## src/rtl/cmp_pkg.sv

```systemverilog
// rtl/cmp_pkg.sv - one-hot compare result type and constants shared by cmp_stream (option CMP_SIGNED_EN)
package cmp_pkg;

    // One-hot {GT, EQ, LT}; all-zero means no result present
    typedef logic [2:0] cmp_res_t;

    localparam cmp_res_t CMP_NONE = 3'b000;
    localparam cmp_res_t CMP_LT   = 3'b001;
    localparam cmp_res_t CMP_EQ   = 3'b010;
    localparam cmp_res_t CMP_GT   = 3'b100;

endpackage

```

## src/rtl/cmp_stream_if.sv

```systemverilog
// rtl/cmp_stream_if.sv - operand/result handshake bundle of cmp_stream
interface cmp_stream_if #(
    parameter int WIDTH = 4
);
    logic             in_valid;
    logic             in_ready;
    logic [WIDTH-1:0] in_a;
    logic [WIDTH-1:0] in_b;
    logic             in_signed;
    logic             out_valid;
    logic             out_ready;
    logic             out_lt;
    logic             out_eq;
    logic             out_gt;
    logic             out_chg;

    // Comparator side
    modport slave (
        input  in_valid, in_a, in_b, in_signed, out_ready,
        output in_ready, out_valid, out_lt, out_eq, out_gt, out_chg
    );

    // Producer/consumer side
    modport master (
        output in_valid, in_a, in_b, in_signed, out_ready,
        input  in_ready, out_valid, out_lt, out_eq, out_gt, out_chg
    );
endinterface

```

## src/rtl/cmp_core.sv

```systemverilog
// rtl/cmp_core.sv - combinational magnitude compare to one-hot result; signed mode only with CMP_SIGNED_EN
module cmp_core
    import cmp_pkg::*;
#(
    parameter int WIDTH = 4
) (
    input  logic [WIDTH-1:0] a,
    input  logic [WIDTH-1:0] b,
    input  logic             is_signed,
    output cmp_res_t         res
);

`ifdef CMP_SIGNED_EN
    // Two's-complement or unsigned ordering chosen per operand pair
    always_comb begin
        res = CMP_EQ;
        if (is_signed) begin
            if ($signed(a) < $signed(b)) begin
                res = CMP_LT;
            end else if ($signed(a) > $signed(b)) begin
                res = CMP_GT;
            end
        end else begin
            if (a < b) begin
                res = CMP_LT;
            end else if (a > b) begin
                res = CMP_GT;
            end
        end
    end
`else
    // Unsigned ordering only; is_signed has no effect in this build
    always_comb begin
        res = CMP_EQ;
        if (a < b) begin
            res = CMP_LT;
        end else if (a > b) begin
            res = CMP_GT;
        end
    end

    logic unused_is_signed;
    assign unused_is_signed = is_signed;
`endif

endmodule

```

## src/rtl/cmp_stream.sv

```systemverilog
// rtl/cmp_stream.sv - two-stage streaming comparator with change flag and saturating counters (option CMP_SIGNED_EN)
module cmp_stream
    import cmp_pkg::*;
#(
    parameter int WIDTH = 4,
    parameter int CNT_W = 16
) (
    input  logic             clk,
    input  logic             rst_n,
    cmp_stream_if.slave      io,
    input  logic             cnt_clr,
    output logic [CNT_W-1:0] cnt_lt,
    output logic [CNT_W-1:0] cnt_eq,
    output logic [CNT_W-1:0] cnt_gt
);

    localparam logic [CNT_W-1:0] CNT_MAX = '1;
    localparam logic [CNT_W-1:0] CNT_ONE = CNT_W'(1);

    logic             s1_valid;
    logic [WIDTH-1:0] s1_a;
    logic [WIDTH-1:0] s1_b;
    logic             s1_signed;

    logic             s2_valid;
    cmp_res_t         s2_res;
    cmp_res_t         prev_res;
    cmp_res_t         core_res;

    logic             s1_adv;
    logic             s2_adv;
    logic             in_hs;
    logic             out_hs;

    logic [CNT_W-1:0] lt_q;
    logic [CNT_W-1:0] eq_q;
    logic [CNT_W-1:0] gt_q;

    // A stage may load when it is empty or its contents move on this cycle
    assign s2_adv = !s2_valid || io.out_ready;
    assign s1_adv = !s1_valid || s2_adv;
    assign in_hs  = io.in_valid && s1_adv;
    assign out_hs = s2_valid && io.out_ready;

    assign io.in_ready  = s1_adv;
    assign io.out_valid = s2_valid;
    assign io.out_lt    = s2_res[0];
    assign io.out_eq    = s2_res[1];
    assign io.out_gt    = s2_res[2];
    assign io.out_chg   = s2_valid && (s2_res != prev_res);

    assign cnt_lt = lt_q;
    assign cnt_eq = eq_q;
    assign cnt_gt = gt_q;

    cmp_core #(
        .WIDTH (WIDTH)
    ) u_core (
        .a         (s1_a),
        .b         (s1_b),
        .is_signed (s1_signed),
        .res       (core_res)
    );

    // S1: capture the operand pair on input handshake, empty when nothing arrives
    always_ff @(posedge clk or negedge rst_n) begin
        if (!rst_n) begin
            s1_valid  <= 1'b0;
            s1_a      <= '0;
            s1_b      <= '0;
            s1_signed <= 1'b0;
        end else if (s1_adv) begin
            s1_valid <= io.in_valid;
            if (in_hs) begin
                s1_a      <= io.in_a;
                s1_b      <= io.in_b;
                s1_signed <= io.in_signed;
            end
        end
    end

    // S2: register the compare result; forced to CMP_NONE when empty so outputs read zero
    always_ff @(posedge clk or negedge rst_n) begin
        if (!rst_n) begin
            s2_valid <= 1'b0;
            s2_res   <= CMP_NONE;
        end else if (s2_adv) begin
            s2_valid <= s1_valid;
            s2_res   <= s1_valid ? core_res : CMP_NONE;
        end
    end

    // Remember the last delivered result for the change flag
    always_ff @(posedge clk or negedge rst_n) begin
        if (!rst_n) begin
            prev_res <= CMP_NONE;
        end else if (out_hs) begin
            prev_res <= s2_res;
        end
    end

    // Per-result delivery counters; clear beats a coincident handshake, full counters hold
    always_ff @(posedge clk or negedge rst_n) begin
        if (!rst_n) begin
            lt_q <= '0;
            eq_q <= '0;
            gt_q <= '0;
        end else if (cnt_clr) begin
            lt_q <= '0;
            eq_q <= '0;
            gt_q <= '0;
        end else if (out_hs) begin
            if (s2_res == CMP_LT && lt_q != CNT_MAX) begin
                lt_q <= lt_q + CNT_ONE;
            end
            if (s2_res == CMP_EQ && eq_q != CNT_MAX) begin
                eq_q <= eq_q + CNT_ONE;
            end
            if (s2_res == CMP_GT && gt_q != CNT_MAX) begin
                gt_q <= gt_q + CNT_ONE;
            end
        end
    end

endmodule

```

## src/flat_wrapper.sv

```systemverilog
// flat-port wrapper written by rule: the top's interface ports become plain ports
module cmp_stream_flat import cmp_pkg::*;
#(
    parameter int WIDTH = 4,
    parameter int CNT_W = 16
)
  (clk, rst_n, cnt_clr, cnt_lt, cnt_eq, cnt_gt, io_in_valid, io_in_a, io_in_b, io_in_signed, io_out_ready, io_in_ready, io_out_valid, io_out_lt, io_out_eq, io_out_gt, io_out_chg);
  cmp_stream_if #(.WIDTH(WIDTH)) io_i ();
  input  logic clk;
  input  logic rst_n;
  input  logic cnt_clr;
  output logic [CNT_W-1:0] cnt_lt;
  output logic [CNT_W-1:0] cnt_eq;
  output logic [CNT_W-1:0] cnt_gt;
  input wire logic [$bits(io_i.in_valid)-1:0] io_in_valid;
  input wire logic [$bits(io_i.in_a)-1:0] io_in_a;
  input wire logic [$bits(io_i.in_b)-1:0] io_in_b;
  input wire logic [$bits(io_i.in_signed)-1:0] io_in_signed;
  input wire logic [$bits(io_i.out_ready)-1:0] io_out_ready;
  output wire logic [$bits(io_i.in_ready)-1:0] io_in_ready;
  output wire logic [$bits(io_i.out_valid)-1:0] io_out_valid;
  output wire logic [$bits(io_i.out_lt)-1:0] io_out_lt;
  output wire logic [$bits(io_i.out_eq)-1:0] io_out_eq;
  output wire logic [$bits(io_i.out_gt)-1:0] io_out_gt;
  output wire logic [$bits(io_i.out_chg)-1:0] io_out_chg;
  assign io_i.in_valid = io_in_valid;
  assign io_i.in_a = io_in_a;
  assign io_i.in_b = io_in_b;
  assign io_i.in_signed = io_in_signed;
  assign io_i.out_ready = io_out_ready;
  assign io_in_ready = io_i.in_ready;
  assign io_out_valid = io_i.out_valid;
  assign io_out_lt = io_i.out_lt;
  assign io_out_eq = io_i.out_eq;
  assign io_out_gt = io_i.out_gt;
  assign io_out_chg = io_i.out_chg;
  cmp_stream #(.WIDTH(WIDTH), .CNT_W(CNT_W)) u_core (.clk(clk), .rst_n(rst_n), .io(io_i), .cnt_clr(cnt_clr), .cnt_lt(cnt_lt), .cnt_eq(cnt_eq), .cnt_gt(cnt_gt));
endmodule
```

## config.mk

```make
export PLATFORM = ihp-sg13g2
export DESIGN_NAME = cmp_stream_flat
export DESIGN_NICKNAME = d
export VERILOG_FILES = /design/src/rtl/cmp_pkg.sv /design/src/rtl/cmp_stream_if.sv /design/src/rtl/cmp_core.sv /design/src/rtl/cmp_stream.sv /design/src/flat_wrapper.sv
export SDC_FILE = /design/constraint.sdc
export NUM_CORES = 1
export LEC_CHECK = 0
export ABC_AREA = 1
export BUFFER_PORTS_ARGS = -buffer_cell sg13g2_buf_2
export CAP_MARGIN = 0
export CELL_PAD_IN_SITES_DETAIL_PLACEMENT = 1
export CELL_PAD_IN_SITES_GLOBAL_PLACEMENT = 1
export CORE_MARGIN = 35
export CORE_UTILIZATION = 44
export DETAILED_ROUTE_END_ITERATION = 8
export PLACE_DENSITY_LB_ADDON = 0.12
export SLEW_MARGIN = 30
export SYNTH_ARGS = -nofsm -noshare
export SYNTH_HDL_FRONTEND = slang
export SYNTH_SLANG_ARGS = --single-unit
```

## constraint.sdc

```tcl
create_clock -name clk -period 1.6 [get_ports clk]
set_input_delay 0 -clock clk [delete_from_list [all_inputs] [get_ports clk]]
set_output_delay 0 -clock clk [all_outputs]
set_load 0.005 [all_outputs]
```

## ihp-sg13g2_excerpts/config.mk

```make
# From ihp-sg13g2/config.mk (excerpt)
# A value set with ?= is a default, which the design's own settings replace.
export DONT_USE_CELLS += \
sg13g2_lgcp_1 \
sg13g2_sighold \
sg13g2_slgcp_1 \
sg13g2_dfrbp_2
export CORE_MARGIN ?= 17.5
export PLACE_DENSITY ?= 0.65
export MIN_ROUTING_LAYER    ?= Metal2
export MAX_ROUTING_LAYER    ?= Metal5
```

## ihp-sg13g2_excerpts/tech.lef

```lef
# From ihp-sg13g2/lef/sg13g2_tech.lef (excerpt)
LAYER Metal1
  TYPE ROUTING ;
  DIRECTION HORIZONTAL ;
  PITCH 0.42 ;
  WIDTH 0.16 ;
END Metal1
LAYER Metal2
  TYPE ROUTING ;
  DIRECTION VERTICAL ;
  PITCH 0.48 ;
  WIDTH 0.20 ;
END Metal2
LAYER Metal3
  TYPE ROUTING ;
  DIRECTION HORIZONTAL ;
  PITCH 0.42 ;
  WIDTH 0.20 ;
END Metal3
LAYER Metal4
  TYPE ROUTING ;
  DIRECTION VERTICAL ;
  PITCH 0.48 ;
  WIDTH 0.20 ;
END Metal4
LAYER Metal5
  TYPE ROUTING ;
  DIRECTION HORIZONTAL ;
  PITCH 0.42 ;
  WIDTH 0.20 ;
END Metal5
# From ihp-sg13g2/lef/sg13g2_stdcell.lef (excerpt)
SITE CoreSite
  CLASS CORE ;
  SIZE 0.48 BY 3.78 ;
END CoreSite
```

## ihp-sg13g2_excerpts/setRC.tcl

```tcl
# From ihp-sg13g2/setRC.tcl (excerpt)
# Resistance in kohm and capacitance in pF, per um of wire. Final timing uses extracted values instead.
set_layer_rc -layer Metal2 -resistance 2.53519E-03 -capacitance 1.69121E-04
set_layer_rc -layer Metal3 -resistance 1.54329E-03 -capacitance 1.82832E-04
set_layer_rc -layer Metal4 -resistance 6.31424E-04 -capacitance 1.66454E-04
set_layer_rc -layer Metal5 -resistance 6.84051E-04 -capacitance 8.57431E-05
set_wire_rc -signal -resistance 2.07259E-03 -capacitance 1.73072E-04
set_wire_rc -clock -resistance 2.48603E-03 -capacitance 1.44812E-04
```

## ihp-sg13g2_excerpts/cells.lib

```liberty
/* An excerpt, not the whole library; the values are those that the flow read. It holds, for a
   selection of cell families, the type with the most total area after synthesis of run 1. Some
   cells of the worst setup path after layout of run 1 are included. Delay tables are given for some
   arcs of that path, cut to the rows and columns near its slews and loads. Further tables are
   examples, with their first few index points only. Other cells, attributes and tables are omitted.
   */
/* ihp-sg13g2/lib/sg13g2_stdcell_typ_1p20V_25C.lib */
library (sg13g2_stdcell_typ_1p20V_25C) {
  delay_model : table_lookup;
  capacitive_load_unit (1,pf);
  leakage_power_unit : "1pW";
  time_unit : "1ns";
  voltage_unit : "1V";
  input_threshold_pct_fall : 50;
  input_threshold_pct_rise : 50;
  nom_temperature : 25;
  nom_voltage : 1.2;
  output_threshold_pct_fall : 50;
  output_threshold_pct_rise : 50;
  slew_lower_threshold_pct_fall : 20;
  slew_lower_threshold_pct_rise : 20;
  slew_upper_threshold_pct_fall : 80;
  slew_upper_threshold_pct_rise : 80;
  operating_conditions (sg13g2_stdcell_typ_1p20V_25C) {
    process : 1;
    temperature : 25;
    voltage : 1.2;
  }
  lu_table_template (TIMING_DELAY_7x7ds1) {
    variable_1 : input_net_transition;
    variable_2 : total_output_net_capacitance;
  }
  power_lut_template (passive_POWER_7x1ds1) {
    variable_1 : input_transition_time;
  }
  cell (sg13g2_a21oi_1) {
    area : 9.072;
    cell_leakage_power : 114.477;
    pin (Y) {
      direction : "output";
      function : "!((A1*A2)+B1)";
    }
    pin (A1) {
      direction : "input";
      capacitance : 0.00301392;
      rise_capacitance : 0.00298592;
      fall_capacitance : 0.00304192;
    }
    pin (A2) {
      direction : "input";
      capacitance : 0.00304949;
      rise_capacitance : 0.00309582;
      fall_capacitance : 0.00300316;
    }
    pin (B1) {
      direction : "input";
      capacitance : 0.00287829;
      rise_capacitance : 0.0029488;
      fall_capacitance : 0.00280779;
    }
  }
  cell (sg13g2_buf_1) {
    area : 7.2576;
    pin (X) {
      direction : "output";
      function : "A";
      timing () {
        related_pin : "A";
        timing_sense : positive_unate;
        timing_type : combinational;
        cell_fall (TIMING_DELAY_7x7ds1) {
          index_1 ("0.0186, 0.0966, 0.174");
          index_2 ("0.001, 0.0234, 0.039");
          values ( \
            "0.0526983, 0.107891, 0.142774", \
            "0.0854813, 0.142136, 0.177085", \
            "0.105421, 0.163464, 0.198522" \
          );
        }
      }
    }
    pin (A) {
      direction : "input";
      capacitance : 0.00226339;
      rise_capacitance : 0.00229273;
      fall_capacitance : 0.00223405;
    }
  }
  cell (sg13g2_dfrbpq_1) {
    area : 48.9888;
    cell_leakage_power : 510.516;
    pin (Q) {
      direction : "output";
      function : "IQ";
      timing () {
        related_pin : "CLK";
        timing_sense : non_unate;
        timing_type : rising_edge;
        cell_rise (TIMING_DELAY_7x7ds1) {
          index_1 ("0.0186, 0.0966, 0.174");
          index_2 ("0.001, 0.0234, 0.039");
          values ( \
            "0.156312, 0.221556, 0.264872", \
            "0.193883, 0.259702, 0.303134", \
            "0.219552, 0.28525, 0.328671" \
          );
        }
      }
    }
    pin (CLK) {
      direction : "input";
      capacitance : 0.00276968;
      rise_capacitance : 0.00296935;
      fall_capacitance : 0.00253673;
      internal_power () {
        rise_power (passive_POWER_7x1ds1) {
          index_1 ("0.0186, 0.0966, 0.174");
          values ( \
            "0.0110468, 0.0106605, 0.0106869" \
          );
        }
      }
    }
    pin (D) {
      direction : "input";
      capacitance : 0.00141962;
      rise_capacitance : 0.00140953;
      fall_capacitance : 0.00142972;
    }
    pin (RESET_B) {
      direction : "input";
      capacitance : 0.00508666;
      rise_capacitance : 0.00509659;
      fall_capacitance : 0.00507838;
    }
    ff (IQ,IQN) {
      clear : "RESET_B'";
      clocked_on : "CLK";
      next_state : "D";
    }
  }
  cell (sg13g2_inv_1) {
    area : 5.4432;
    cell_leakage_power : 63.0032;
    pin (Y) {
      direction : "output";
      function : "!(A)";
    }
    pin (A) {
      direction : "input";
      capacitance : 0.00286745;
      rise_capacitance : 0.0029192;
      fall_capacitance : 0.00281571;
    }
  }
  cell (sg13g2_nand2_1) {
    area : 7.2576;
    cell_leakage_power : 81.2456;
    pin (Y) {
      direction : "output";
      function : "!(A*B)";
      timing () {
        related_pin : "A";
        timing_sense : negative_unate;
        timing_type : combinational;
        cell_rise (TIMING_DELAY_7x7ds1) {
          index_1 ("0.0186, 0.0966");
          index_2 ("0.001, 0.0234");
          values ( \
            "0.022718, 0.0868603", \
            "0.0437056, 0.129513" \
          );
        }
      }
    }
    pin (A) {
      direction : "input";
      capacitance : 0.00288593;
      rise_capacitance : 0.00292764;
      fall_capacitance : 0.00284422;
    }
    pin (B) {
      direction : "input";
      capacitance : 0.00297812;
      rise_capacitance : 0.00309603;
      fall_capacitance : 0.0028602;
    }
  }
  cell (sg13g2_nand3_1) {
    area : 9.072;
    pin (Y) {
      direction : "output";
      function : "!(A*B*C)";
      timing () {
        related_pin : "A";
        timing_sense : negative_unate;
        timing_type : combinational;
        cell_fall (TIMING_DELAY_7x7ds1) {
          index_1 ("0.0186, 0.0966");
          index_2 ("0.001, 0.0234");
          values ( \
            "0.0439296, 0.180243", \
            "0.0694206, 0.217081" \
          );
        }
      }
    }
    pin (A) {
      direction : "input";
      capacitance : 0.00287977;
      rise_capacitance : 0.00291574;
      fall_capacitance : 0.0028438;
    }
    pin (B) {
      direction : "input";
      capacitance : 0.00300949;
      rise_capacitance : 0.00311491;
      fall_capacitance : 0.00290407;
    }
    pin (C) {
      direction : "input";
      capacitance : 0.00297917;
      rise_capacitance : 0.00310025;
      fall_capacitance : 0.00285809;
    }
  }
  cell (sg13g2_nor2_1) {
    area : 7.2576;
    cell_leakage_power : 82.9235;
    pin (Y) {
      direction : "output";
      function : "!(A+B)";
    }
    pin (A) {
      direction : "input";
      capacitance : 0.00304068;
      rise_capacitance : 0.00301218;
      fall_capacitance : 0.00306918;
    }
    pin (B) {
      direction : "input";
      capacitance : 0.00291906;
      rise_capacitance : 0.00299277;
      fall_capacitance : 0.00284534;
    }
  }
  cell (sg13g2_nor3_2) {
    area : 16.3296;
    pin (Y) {
      direction : "output";
      function : "!(A+B+C)";
      timing () {
        related_pin : "C";
        timing_sense : negative_unate;
        timing_type : combinational;
        cell_rise (TIMING_DELAY_7x7ds1) {
          index_1 ("0.0186, 0.0966, 0.174");
          index_2 ("0.001, 0.0468");
          values ( \
            "0.0462979, 0.253526", \
            "0.0695274, 0.282839", \
            "0.0837911, 0.313448" \
          );
        }
      }
    }
    pin (A) {
      direction : "input";
      capacitance : 0.00575969;
      rise_capacitance : 0.00569391;
      fall_capacitance : 0.00582547;
    }
    pin (B) {
      direction : "input";
      capacitance : 0.0057518;
      rise_capacitance : 0.00575015;
      fall_capacitance : 0.00575344;
    }
    pin (C) {
      direction : "input";
      capacitance : 0.00557185;
      rise_capacitance : 0.00574315;
      fall_capacitance : 0.00540054;
    }
  }
}
```

; ---- The excerpt's cells in the synthesized netlist of run 1
[synth_cell_usage]
columns = cell_type, count, total_area_um2
row1 = dfrbpq_1, 64, 3135.3
row2 = nand2_1, 87, 631.4
row3 = nand3_1, 54, 489.9
row4 = nor2_1, 57, 413.7
row5 = inv_1, 60, 326.6
row6 = a21oi_1, 17, 154.2
row7 = nor3_2, 9, 147.0
row8 = buf_1, 11, 79.8
row9 = other types (19), 94, 1019.6
row10 = total, 453, 6397.5

; ---- Worst setup path after layout of run 1, arc by arc
; Extracted parasitics: loads include the wires, and delays are computed at the effective capacitance, not at the whole load.
[layout_path_start]
path_kind = register to register
launch_clock_arrival_ns = 0.3274
[layout_arcs]
columns = cell_type, pins, edges, wire_delay_in_ns, input_slew_ns, output_load_pF, cell_delay_ns, out_arrival_ns
row1 = dfrbpq_1, CLK->Q, rise->rise, 0.0000, 0.0329, 0.0139, 0.2008, 0.5282
row2 = nand2_2, B->Y, rise->fall, 0.0001, 0.0649, 0.0115, 0.0722, 0.6004
row3 = nor3_2, C->Y, fall->rise, 0.0002, 0.0517, 0.0126, 0.1091, 0.7097
row4 = nand4_1, A->Y, rise->fall, 0.0002, 0.1136, 0.0100, 0.1636, 0.8735
row5 = nor3_2, C->Y, fall->rise, 0.0001, 0.1493, 0.0067, 0.1072, 0.9808
row6 = nand3_1, A->Y, rise->fall, 0.0000, 0.0955, 0.0096, 0.1258, 1.1066
row7 = nor3_2, C->Y, fall->rise, 0.0001, 0.1082, 0.0084, 0.1067, 1.2133
row8 = nand3_1, C->Y, rise->fall, 0.0001, 0.0987, 0.0112, 0.1476, 1.3610
row9 = buf_1, A->X, fall->fall, 0.0001, 0.1155, 0.0113, 0.1165, 1.4776
row10 = nand2_2, A->Y, fall->rise, 0.0002, 0.0457, 0.0251, 0.0660, 1.5438
row11 = buf_8, A->X, rise->rise, 0.0002, 0.0714, 0.0304, 0.0930, 1.6370
row12 = nand3_1, A->Y, rise->fall, 0.0002, 0.0300, 0.0045, 0.0692, 1.7064
row13 = nand2_1, A->Y, fall->rise, 0.0000, 0.0690, 0.0046, 0.0490, 1.7554
[layout_path_end]
t_arrival_ns = 1.7554
required_ns = 1.8035
setup_slack_ns = 0.0481

==> flow_summary.json, run 1 <==
{
  "gr-total-overflow": 0,
  "numCtsBuffers": 17,
  "start_kind": "register",
  "dpl.hpwl_um": 11600,
  "cts_tree": "built",
  "die_h_um": 191,
  "dieArea_sq_mm": 0.0363,
  "vdd_drop_max_uv": 8020,
  "gp_congestion": 0.515,
  "layout_commonest_cell": "nand2_1",
  "p_per_area_mw_per_mm2": 471,
  "routedWlPerCell_um": 24.2,
  "placed_cells": 565,
  "num_vias": 3343,
  "grt_max_degree": 17,
  "clock-skew-final_ns": 0.00466,
  "rr_endpoint": "u_core.cnt_gt[6]",
  "grt_use_metal4_pct": 0,
  "slew_headroom_pct": 90.1,
  "hp-start": "io_in_b[1]",
  "setup_violations": 0,
  "crit_fanout": 7,
  "first_pass_iters": 4,
  "p_sw_share_pct": 17.5,
  "drt_iter0_drc": 146,
  "regToRegSetupSlack_ns": 0.05,
  "hold-worst-slack_ns": 0.210,
  "hold_path_end": "u_core.s1_b[1]",
  "ios": 68,
  "areaGrowthSynthToFinish_pct": 27.0,
  "syn_area_sq_mm": 0.00640,
  "slew_violations": 0,
  "clkSlewWorstSetupHoldPaths_ns": 0.03,
  "violations": "fanout limit",
  "synth-seq-cells": 64,
  "crit_path_end_kind": "register",
  "rsz0062_at_grt": "yes",
  "ys_warn_count": 1,
  "drv_fanout": 1,
  "drc": 0,
  "yosysSeqAreaShare_pct": 49.0,
  "busiest_layer": "Metal2",
  "syn_inst": 453,
  "path_class": "register to register",
  "ff2ff_path_depth": 12,
  "hold_class": "primary input to register",
  "syn_nets": 467,
  "worst_pin_slew_ns": 0.249,
  "initial_core_util_pct": 45.3,
  "gr-usage-metal3_pct": 8.22,
  "grt_pass1_wl_um": 22700,
  "max_freq_ghz": 0.644,
  "outcome": "complete, but fails checks",
  "die_w_um": 191,
  "grtUsageTotal_pct": 5.38,
  "crit_path_start": "u_core.cnt_gt[0]",
  "cp_data_required_time_ns": 1.80,
  "internal-power_mw": 3.15,
  "power.switching_mw": 0.671,
  "stdcell_count": 612,
  "fin_crit_sh_pct": 97.0,
  "finalCriticalPeriod_ns": 1.55,
  "arrival_ns": 1.76,
  "clock-sinks": 64,
  "avgSynthCellArea_sq_um": 14.1,
  "maxCapViolations": 0,
  "final_cell_mix": "81 x nand2_1, 73 x buf_2, 68 x buf_1, 60 x inv_1, 59 x dfrbpq_1",
  "seq_power_share_pct": 59.9,
  "grtUsagemetal2_pct": 13.9,
  "p_leak_nw": 350,
  "final_cell_area_sq_mm": 0.00812,
  "nets": 628,
  "clockPowerShare_pct": 31.3,
  "grt_pass1_vias": 3490,
  "root_buffer": "buf_4",
  "clock_latency_ns": 0.33,
  "viasPerCell": 5.46,
  "diodes": 0,
  "hold_path_depth": 4,
  "synthDistinctLibCells": 27,
  "tap_cells": 0,
  "coreArea_sq_mm": 0.0141,
  "final_layout_size_suffix_gt1_share_pct": 20.3,
  "place_area_sq_mm": 0.00728,
  "finalHoldViolCount": 0,
  "reg2reg_from": "u_core.cnt_gt[0]",
  "num_rows": 31,
  "cts_max_level": 4,
  "clockBufferDepth": 2,
  "ant_nets": 0,
  "antenna_found_initial": 0,
  "combPwrFrac_pct": 8.7,
  "io_buffers": 66,
  "totalWireLength_um": 14800
}
==> routing by layer <==
| layer | vias up | wire (um) |
|---|---|---|
| Metal5 | - | 4 |
| Metal4 | 2 | 79 |
| Metal3 | 27 | 6130 |
| Metal2 | 1466 | 8570 |
| Metal1 | 1848 | - |
==> per-stage QoR <==
| stage | setup WS (ns) | TNS (ns) | total power [mW] | util (%) |
|---|---|---|---|---|
| detailed placement | 0.0212 | 0 | 2.61 | 51.6 |
| global route | -0.0535 | -0.640 | 3.96 | 57.5 |
| floorplan | 0.0622 | 0 | 2.47 | - |
| finish | 0.0481 | 0 | 3.82 | 57.5 |
| CTS | 0.0314 | 0 | 3.84 | 56.0 |
| global placement | 0.0783 | 0 | 2.60 | 51.6 |
==> worst max-delay path by stage <==
stage | endpoint | cells past startpoint
floorplan | u_core.cnt_gt[10] | 12
global placement | u_core.cnt_gt[12] | 11
detailed placement | u_core.cnt_gt[12] | 11
CTS | u_core.cnt_gt[6] | 11
global route | u_core.cnt_gt[5] | 12
finish | u_core.cnt_gt[6] | 12
==> logic make-up after synthesis <==
kind of cell              count (synthesis)  synth area share (%)
and+or+nand+nor                         269                  35.7
buffers and inverters                    79                  8.31
DFF                                      64                  49.0
AOI/OAI and AO/OA                        32                  4.74
xor gates and xnor gates                  6                  1.36
muxes                                     3                 0.851
==> cells in the mapped netlist, drive strengths merged <==
cell    count  share of area, %
nand2      92                11
dfrbpq     64                49
inv        61               5.2
nor2       57               6.5
nand3      54               7.7
nor3       39               6.6
buf        18               3.1
a21oi      17               2.4
nand4      14               2.4
o21ai      11               1.6
nor2b       8               1.1
xnor2       5               1.1
mux2        3              0.85
a22oi       2              0.34
and2        2              0.28
a21o        1              0.20
a221oi      1              0.23
and3        1              0.20
nand2b      1              0.14
nand3b      1              0.20
xor2        1              0.23
==> power by group through the flow <==
stage / sequential [mW] / combinational [mW] / clock (mW)
2_1_floorplan: 2.31 / 0.168 / 0
3_3_place_gp: 2.31 / 0.287 / 0
3_5_place_dp: 2.31 / 0.296 / 0
4_1_cts: 2.29 / 0.322 / 1.23
5_1_grt: 2.30 / 0.371 / 1.29
6_report: 2.29 / 0.334 / 1.20
==> cell type report <==
type	count	area [sq um]
Clock buffer	17	392
Multi-Input combinational cell	310	2770
Sequential cell	64	3140
Inverter	61	337
Fill cell	1019	5990
Timing Repair Buffer	160	1480
==> worst max-delay path, stage by stage (launching register included) <==
cell and delay, ns:
dfrbpq_1 0.20, nand2_2 0.07, nor3_2 0.11, nand4_1 0.16, nor3_2 0.11, nand3_1 0.13
nor3_2 0.11, nand3_1 0.15, buf_1 0.12, nand2_2 0.07, buf_8 0.09, nand3_1 0.07
nand2_1 0.05
==> flip-flops by register name, indices dropped and copies added (netlist names) <==
register / flops
u_core.cnt_eq: 16
u_core.cnt_gt: 16
u_core.cnt_lt: 16
u_core.io.out_valid: 1
u_core.prev_res: 3
u_core.s1_a: 4
u_core.s1_b: 4
u_core.s1_valid: 1
u_core.s2_res: 3
==> repair_timing <==
action                                  in CTS  in global routing
pin swaps                                    0                  8
hold buffers                                14                  0
hold endpoints to repair                    23                  0
endpoints found under the setup margin       2                 38
setup buffers                                0                 16
gates resized for setup                      1                 26
Note: power is estimated with default switching activity, not from simulation.
==> run 2: changes to the inputs <==
--- a/config.mk
+++ b/config.mk
@@ -11,7 +11,7 @@
 export CELL_PAD_IN_SITES_DETAIL_PLACEMENT = 1
 export CELL_PAD_IN_SITES_GLOBAL_PLACEMENT = 1
 export CORE_MARGIN = 35
-export CORE_UTILIZATION = 44
+export CORE_UTILIZATION = 39
 export DETAILED_ROUTE_END_ITERATION = 8
 export PLACE_DENSITY_LB_ADDON = 0.12
 export SLEW_MARGIN = 30
==> constraint.sdc (replaced) <==
create_clock -name clk -period 1.3 [get_ports clk]
set_input_delay 0 -clock clk [delete_from_list [all_inputs] [get_ports clk]]
set_output_delay 0 -clock clk [all_outputs]
set_load 0.005 [all_outputs]
==> flow_summary.json, run 2 (synthesis results as in run 1) <==
{
  "outcome": "complete, but fails checks",
  "violations": "fanout limit, setup timing",
  "ff2ff_path_depth": 17,
  "gr-total-overflow": 0,
  "first_pass_iters": 4,
  "tns_ns": -9.83,
  "p_leak_nw": 421,
  "ant_nets": 0,
  "numCtsBuffers": 17,
  "drt_iter0_drc": 149,
  "drv_fanout": 1,
  "cts_max_level": 4,
  "clockBufferDepth": 2,
  "final_cell_mix": "122 x buf_1, 81 x buf_2, 66 x nand2_1, 56 x dfrbpq_1, 55 x inv_1",
  "dpl.hpwl_um": 12200,
  "crit_path_end_kind": "register",
  "tap_cells": 0,
  "max_freq_ghz": 0.640,
  "path_class": "register to register",
  "gp_congestion": 0.500,
  "reg2reg_from": "u_core.cnt_gt[1]",
  "worst_pin_slew_ns": 0.242,
  "worstSetupEndpoint": "u_core.cnt_gt[3]",
  "die_w_um": 198,
  "slew_headroom_pct": 90.3,
  "grt_pass1_wl_um": 26100,
  "die_h_um": 198,
  "finalCriticalPeriod_ns": 1.56,
  "drc": 0,
  "grt_max_degree": 17,
  "rsz0062_at_grt": "yes",
  "cp_data_required_time_ns": 1.51,
  "io_buffers": 66,
  "grt_pass1_vias": 3992,
  "maxCapViolations": 0,
  "slew_violations": 0,
  "ios": 68,
  "root_buffer": "buf_4",
  "finalHoldViolCount": 0,
  "clock_latency_ns": 0.33,
  "clock-sinks": 64,
  "wl_metal4_um": 126,
  "start_kind": "register",
  "fin_crit_sh_pct": 120,
  "routedWlPerCell_um": 24.6,
  "coreArea_sq_mm": 0.0159,
  "cts_tree": "built",
  "antenna_found_initial": 0,
  "hold_path_depth": 4,
  "setup_violations": 48,
  "dieArea_sq_mm": 0.0392,
  "num_vias": 3675,
  "viasPerCell": 5.42,
  "regToRegSetupSlack_ns": -0.26,
  "crit_fanout": 2,
  "grtUsageTotal_pct": 5.71,
  "clock-skew-final_ns": 0.00437,
  "total_power_mw": 4.91,
  "dr_wl_metal3_um": 6920,
  "wl_metal2_um": 9660,
  "num_rows": 33,
  "crit_path_start": "u_core.cnt_gt[1]",
  "p_per_area_mw_per_mm2": 554,
  "rr_endpoint": "u_core.cnt_gt[3]",
  "areaGrowthSynthToFinish_pct": 38.5,
  "final_layout_size_suffix_gt1_share_pct": 26.0,
  "diodes": 0,
  "layout_commonest_cell": "buf_1",
  "arrival_ns": 1.78,
  "vdd_drop_max_uv": 6450,
  "nets": 680,
  "place_ws_ns": -0.290,
  "initial_core_util_pct": 40.2,
  "setup_ws_ns": -0.262,
  "totalWireLength_um": 16700,
  "hold_class": "primary input to register",
  "clkSlewWorstSetupHoldPaths_ns": 0.03
}
-- run 2: cell count changes in the layout (fill, tap and decap cells not counted), sizes merged --
cell,before,now
buf,163,229
-- run 2: how the worst min path moves through the flow --
stage	from	end	slack [ns]
after floorplan	rst_n	u_core.cnt_eq[10]	0.1
after global placement	io_in_b[1]	u_core.s1_b[1]	0.18
after detailed placement	io_in_a[1]	u_core.s1_a[1]	0.18
after CTS	io_in_a[1]	u_core.s1_a[1]	0.19
after global routing	io_in_a[2]	u_core.s1_a[2]	0.19
final	io_in_a[1]	u_core.s1_a[1]	0.21
-- run 2: power by group --
group / internal [mW] / total [mW] / switching [mW]
sequential: 2.78 / 2.82 / 0.0443
combinational: 0.194 / 0.437 / 0.244
clock: 1.05 / 1.65 / 0.606
total: 4.02 / 4.91 / 0.894
-- run 2: what timing repair did --
item | in CTS | in global routing
pin swaps | 18 | 19
gates resized for setup | 38 | 23
endpoints found under the setup margin | 48 | 50
hold buffers | 14 | 0
setup buffers | 42 | 13
endpoints found under the hold margin | 24 | 0
-- run 2: stage by stage --
stage	std cells	util [%]	hold slack, ns	cell area [sq um]
floorplan	453	-	0.0970	6430
global placement	595	47.6	0.177	7580
detailed placement	595	47.6	0.181	7580
CTS	674	54.9	0.190	8740
global route	678	55.6	0.191	8860
finish	678	55.6	0.213	8860
-- run 2: cell type report --
class                      count  area (sq um)
clock buffer                  31           494
multi-input combinational    310          2910
fill                        1141          7070
sequential                    64          3150
inverter                      61           354
timing repair buffer         212          1950
-- run 2: worst max-delay path: stages (launching register included) --
cell	delay [ns]
dfrbpq_2	0.19
nand2_2	0.07
buf_1	0.08
buf_1	0.07
buf_1	0.07
buf_1	0.06
buf_1	0.06
buf_1	0.08
buf_1	0.08
buf_1	0.06
buf_1	0.06
buf_1	0.07
buf_1	0.06
buf_1	0.08
o21ai_1	0.10
and2_1	0.10
nand4_1	0.10
nand2_1	0.05
-- run 2: routing by layer --
metal	share of wire (%)	global-route usage (%)
Metal2	58	14.9
Metal3	41	8.55
Metal4	0.75	0
Metal5	0	0
==> run 3: changes to the inputs <==
==> constraint.sdc (replaced) <==
create_clock -name clk -period 1.3 [get_ports clk]
set_input_delay 0.065 -clock clk [delete_from_list [all_inputs] [get_ports clk]]
set_output_delay 0.065 -clock clk [all_outputs]
set_load 0.005 [all_outputs]
==> flow_summary.json, run 3 (synthesis results as in run 1) <==
{
  "outcome": "complete, but fails checks",
  "violations": "fanout limit, setup timing",
  "cp_data_required_time_ns": 1.51,
  "first_pass_iters": 4,
  "setup_ws_ns": -0.222,
  "drv_fanout": 1,
  "stdcell_count": 666,
  "ant_nets": 0,
  "drc": 0,
  "path_class": "register to register",
  "path_cells": "nand2_2 -> nor3_2 -> nand4_1 -> nor3_2 -> nand3_1 -> nor3_2 -> nand3_1 -> buf_4 -> buf_8 -> nand4_1 -> nand2_1",
  "antenna_found_initial": 0,
  "grtUsageTotal_pct": 5.73,
  "cts_max_level": 4,
  "hold-worst-slack_ns": 0.0222,
  "seq_power_share_pct": 57.6,
  "num_rows": 33,
  "finalHoldViolCount": 0,
  "grt_pass1_wl_um": 26100,
  "finalCriticalPeriod_ns": 1.52,
  "die_h_um": 198,
  "clockPowerShare_pct": 33.6,
  "diodes": 0,
  "ios": 68,
  "clockBufferDepth": 2,
  "dr_wl_metal3_um": 6950,
  "combPwrFrac_pct": 8.8,
  "slew_violations": 0,
  "cp.depth": 11,
  "maxCapViolations": 0,
  "gp_congestion": 0.497,
  "clock-skew-final_ns": 0.00507,
  "wl_metal2_um": 9350,
  "regToRegSetupSlack_ns": -0.22,
  "crit_family": "simple AND/OR/NAND/NOR gates",
  "place_ws_ns": -0.216,
  "dieArea_sq_mm": 0.0392,
  "hold_path_depth": 3,
  "coreArea_sq_mm": 0.0159,
  "vdd_drop_max_uv": 7170,
  "clkSlewWorstSetupHoldPaths_ns": 0.03,
  "p_leak_nw": 431,
  "cts_tree": "built",
  "final_layout_size_suffix_gt1_share_pct": 26.0,
  "p_per_area_mw_per_mm2": 560,
  "crit_path_end_kind": "register",
  "reg2reg_from": "u_core.cnt_gt[0]",
  "viasPerCell": 5.41,
  "start_kind": "register",
  "rr_endpoint": "u_core.cnt_gt[2]",
  "setup_violations": 48,
  "slew_headroom_pct": 89.9,
  "ff2ff_path_depth": 11,
  "cpPeakStageDelay_ns": 0.19,
  "crit_fanout": 8,
  "placed_cells": 594,
  "final_cell_mix": "115 x buf_1, 79 x buf_2, 69 x nand2_1, 55 x inv_1, 55 x dfrbpq_1",
  "areaGrowthSynthToFinish_pct": 36.6,
  "grt_max_degree": 17,
  "internal-power_mw": 4.01,
  "wl_metal4_um": 263,
  "hp-start": "io_out_ready",
  "crit_slowest_cell": "dfrbpq_2",
  "nets": 668,
  "path_buf_inv": 2,
  "layout_commonest_cell": "buf_1",
  "num_vias": 3606,
  "fin_crit_sh_pct": 117,
  "hold_path_end": "u_core.s2_res[1]",
  "dpl.hpwl_um": 12500,
  "root_buffer": "buf_4",
  "p_sw_share_pct": 18.1,
  "die_w_um": 198,
  "worst_pin_slew_ns": 0.253,
  "arrival_ns": 1.73,
  "rsz0062_at_grt": "yes",
  "numCtsBuffers": 17,
  "cp_common_cell": "nor3_2",
  "tap_cells": 0,
  "io_buffers": 66,
  "initial_core_util_pct": 40.2,
  "max_freq_ghz": 0.657,
  "routedWlPerCell_um": 24.9,
  "clock_latency_ns": 0.33,
  "grt_pass1_vias": 3948,
  "hold_class": "primary input to register",
  "clock-sinks": 64,
  "power.switching_mw": 0.885,
  "drt_iter0_drc": 136,
  "gr-total-overflow": 0,
  "totalWireLength_um": 16600
}
run 3: changes by cell type in the layout (fill, tap and decap cells not counted), moves of 2 or more:
cell	delta
buf_1	-7
buf_2	-2
a21oi_2	+2
nand2_1	+3
a21oi_1	-2
dlygate4sd3_1	-5
nand2_2	-3
nor2_1	+3
nor2_2	-3
run 3: repair_timing:
action	4_1_cts	5_1_grt
pin swaps	22	22
endpoints found under the setup margin	48	49
resized for setup	31	27
hold buffers	9	0
setup buffers	29	7
endpoints found under the hold margin	11	0
run 3: worst max-delay path by stage:
stage / startpoint / to / slack [ns]
after floorplan: u_core.cnt_gt[1] / u_core.cnt_gt[10] / -0.22
after global placement: u_core.cnt_gt[0] / u_core.cnt_gt[6] / -0.19
after detailed placement: u_core.cnt_gt[3] / u_core.cnt_gt[9] / -0.22
after CTS: u_core.cnt_gt[0] / u_core.cnt_gt[3] / -0.18
after global routing: u_core.cnt_gt[0] / u_core.cnt_gt[8] / -0.40
final: u_core.cnt_gt[0] / u_core.cnt_gt[2] / -0.22
run 3: routing by layer:
layer / global-route usage, % / share of wire, % / vias up
Metal3: 8.65 / 42 / 49
Metal4: 0 / 1.6 / 2
Metal1: - / - / 1936
Metal5: 0 / 0.012 / -
Metal2: 14.9 / 56 / 1619
run 3: worst register-to-register path, stage delays in order (launching register included):
cell	delay, ns
dfrbpq_2	0.19
nand2_2	0.06
nor3_2	0.12
nand4_1	0.16
nor3_2	0.12
nand3_1	0.16
nor3_2	0.12
nand3_1	0.14
buf_4	0.14
buf_8	0.09
nand4_1	0.04
nand2_1	0.07
run 3: per-stage QoR:
step           setup TNS [ns]  power [mW]  utilization, %  cell area (sq um)
4_1_cts                 -6.69        4.92            54.1               8610
5_1_grt                -15.09        5.08            54.9               8740
6_report                -8.14        4.89            54.9               8740
3_5_place_dp            -7.37        3.24            47.7               7600
2_1_floorplan           -6.94        3.05               -               6430
3_3_place_gp            -5.92        3.22            47.7               7600
run 3: layout make-up:
cell class              instances  area (sq um)
repair buffers                200          1840
inverters                      61           354
fillers                      1125          7190
multi-input cells             310          2900
clock buffers                  31           494
flip-flops and latches         64          3150
run 3: power groups by stage:
| stage | combinational [mW] | clock (mW) | sequential (mW) |
|---|---|---|---|
| final | 0.429 | 1.65 | 2.82 |
| after global routing | 0.482 | 1.77 | 2.82 |
| after CTS | 0.430 | 1.68 | 2.82 |
| after detailed placement | 0.394 | 0 | 2.84 |
| after global placement | 0.378 | 0 | 2.84 |
| after floorplan | 0.207 | 0 | 2.84 |
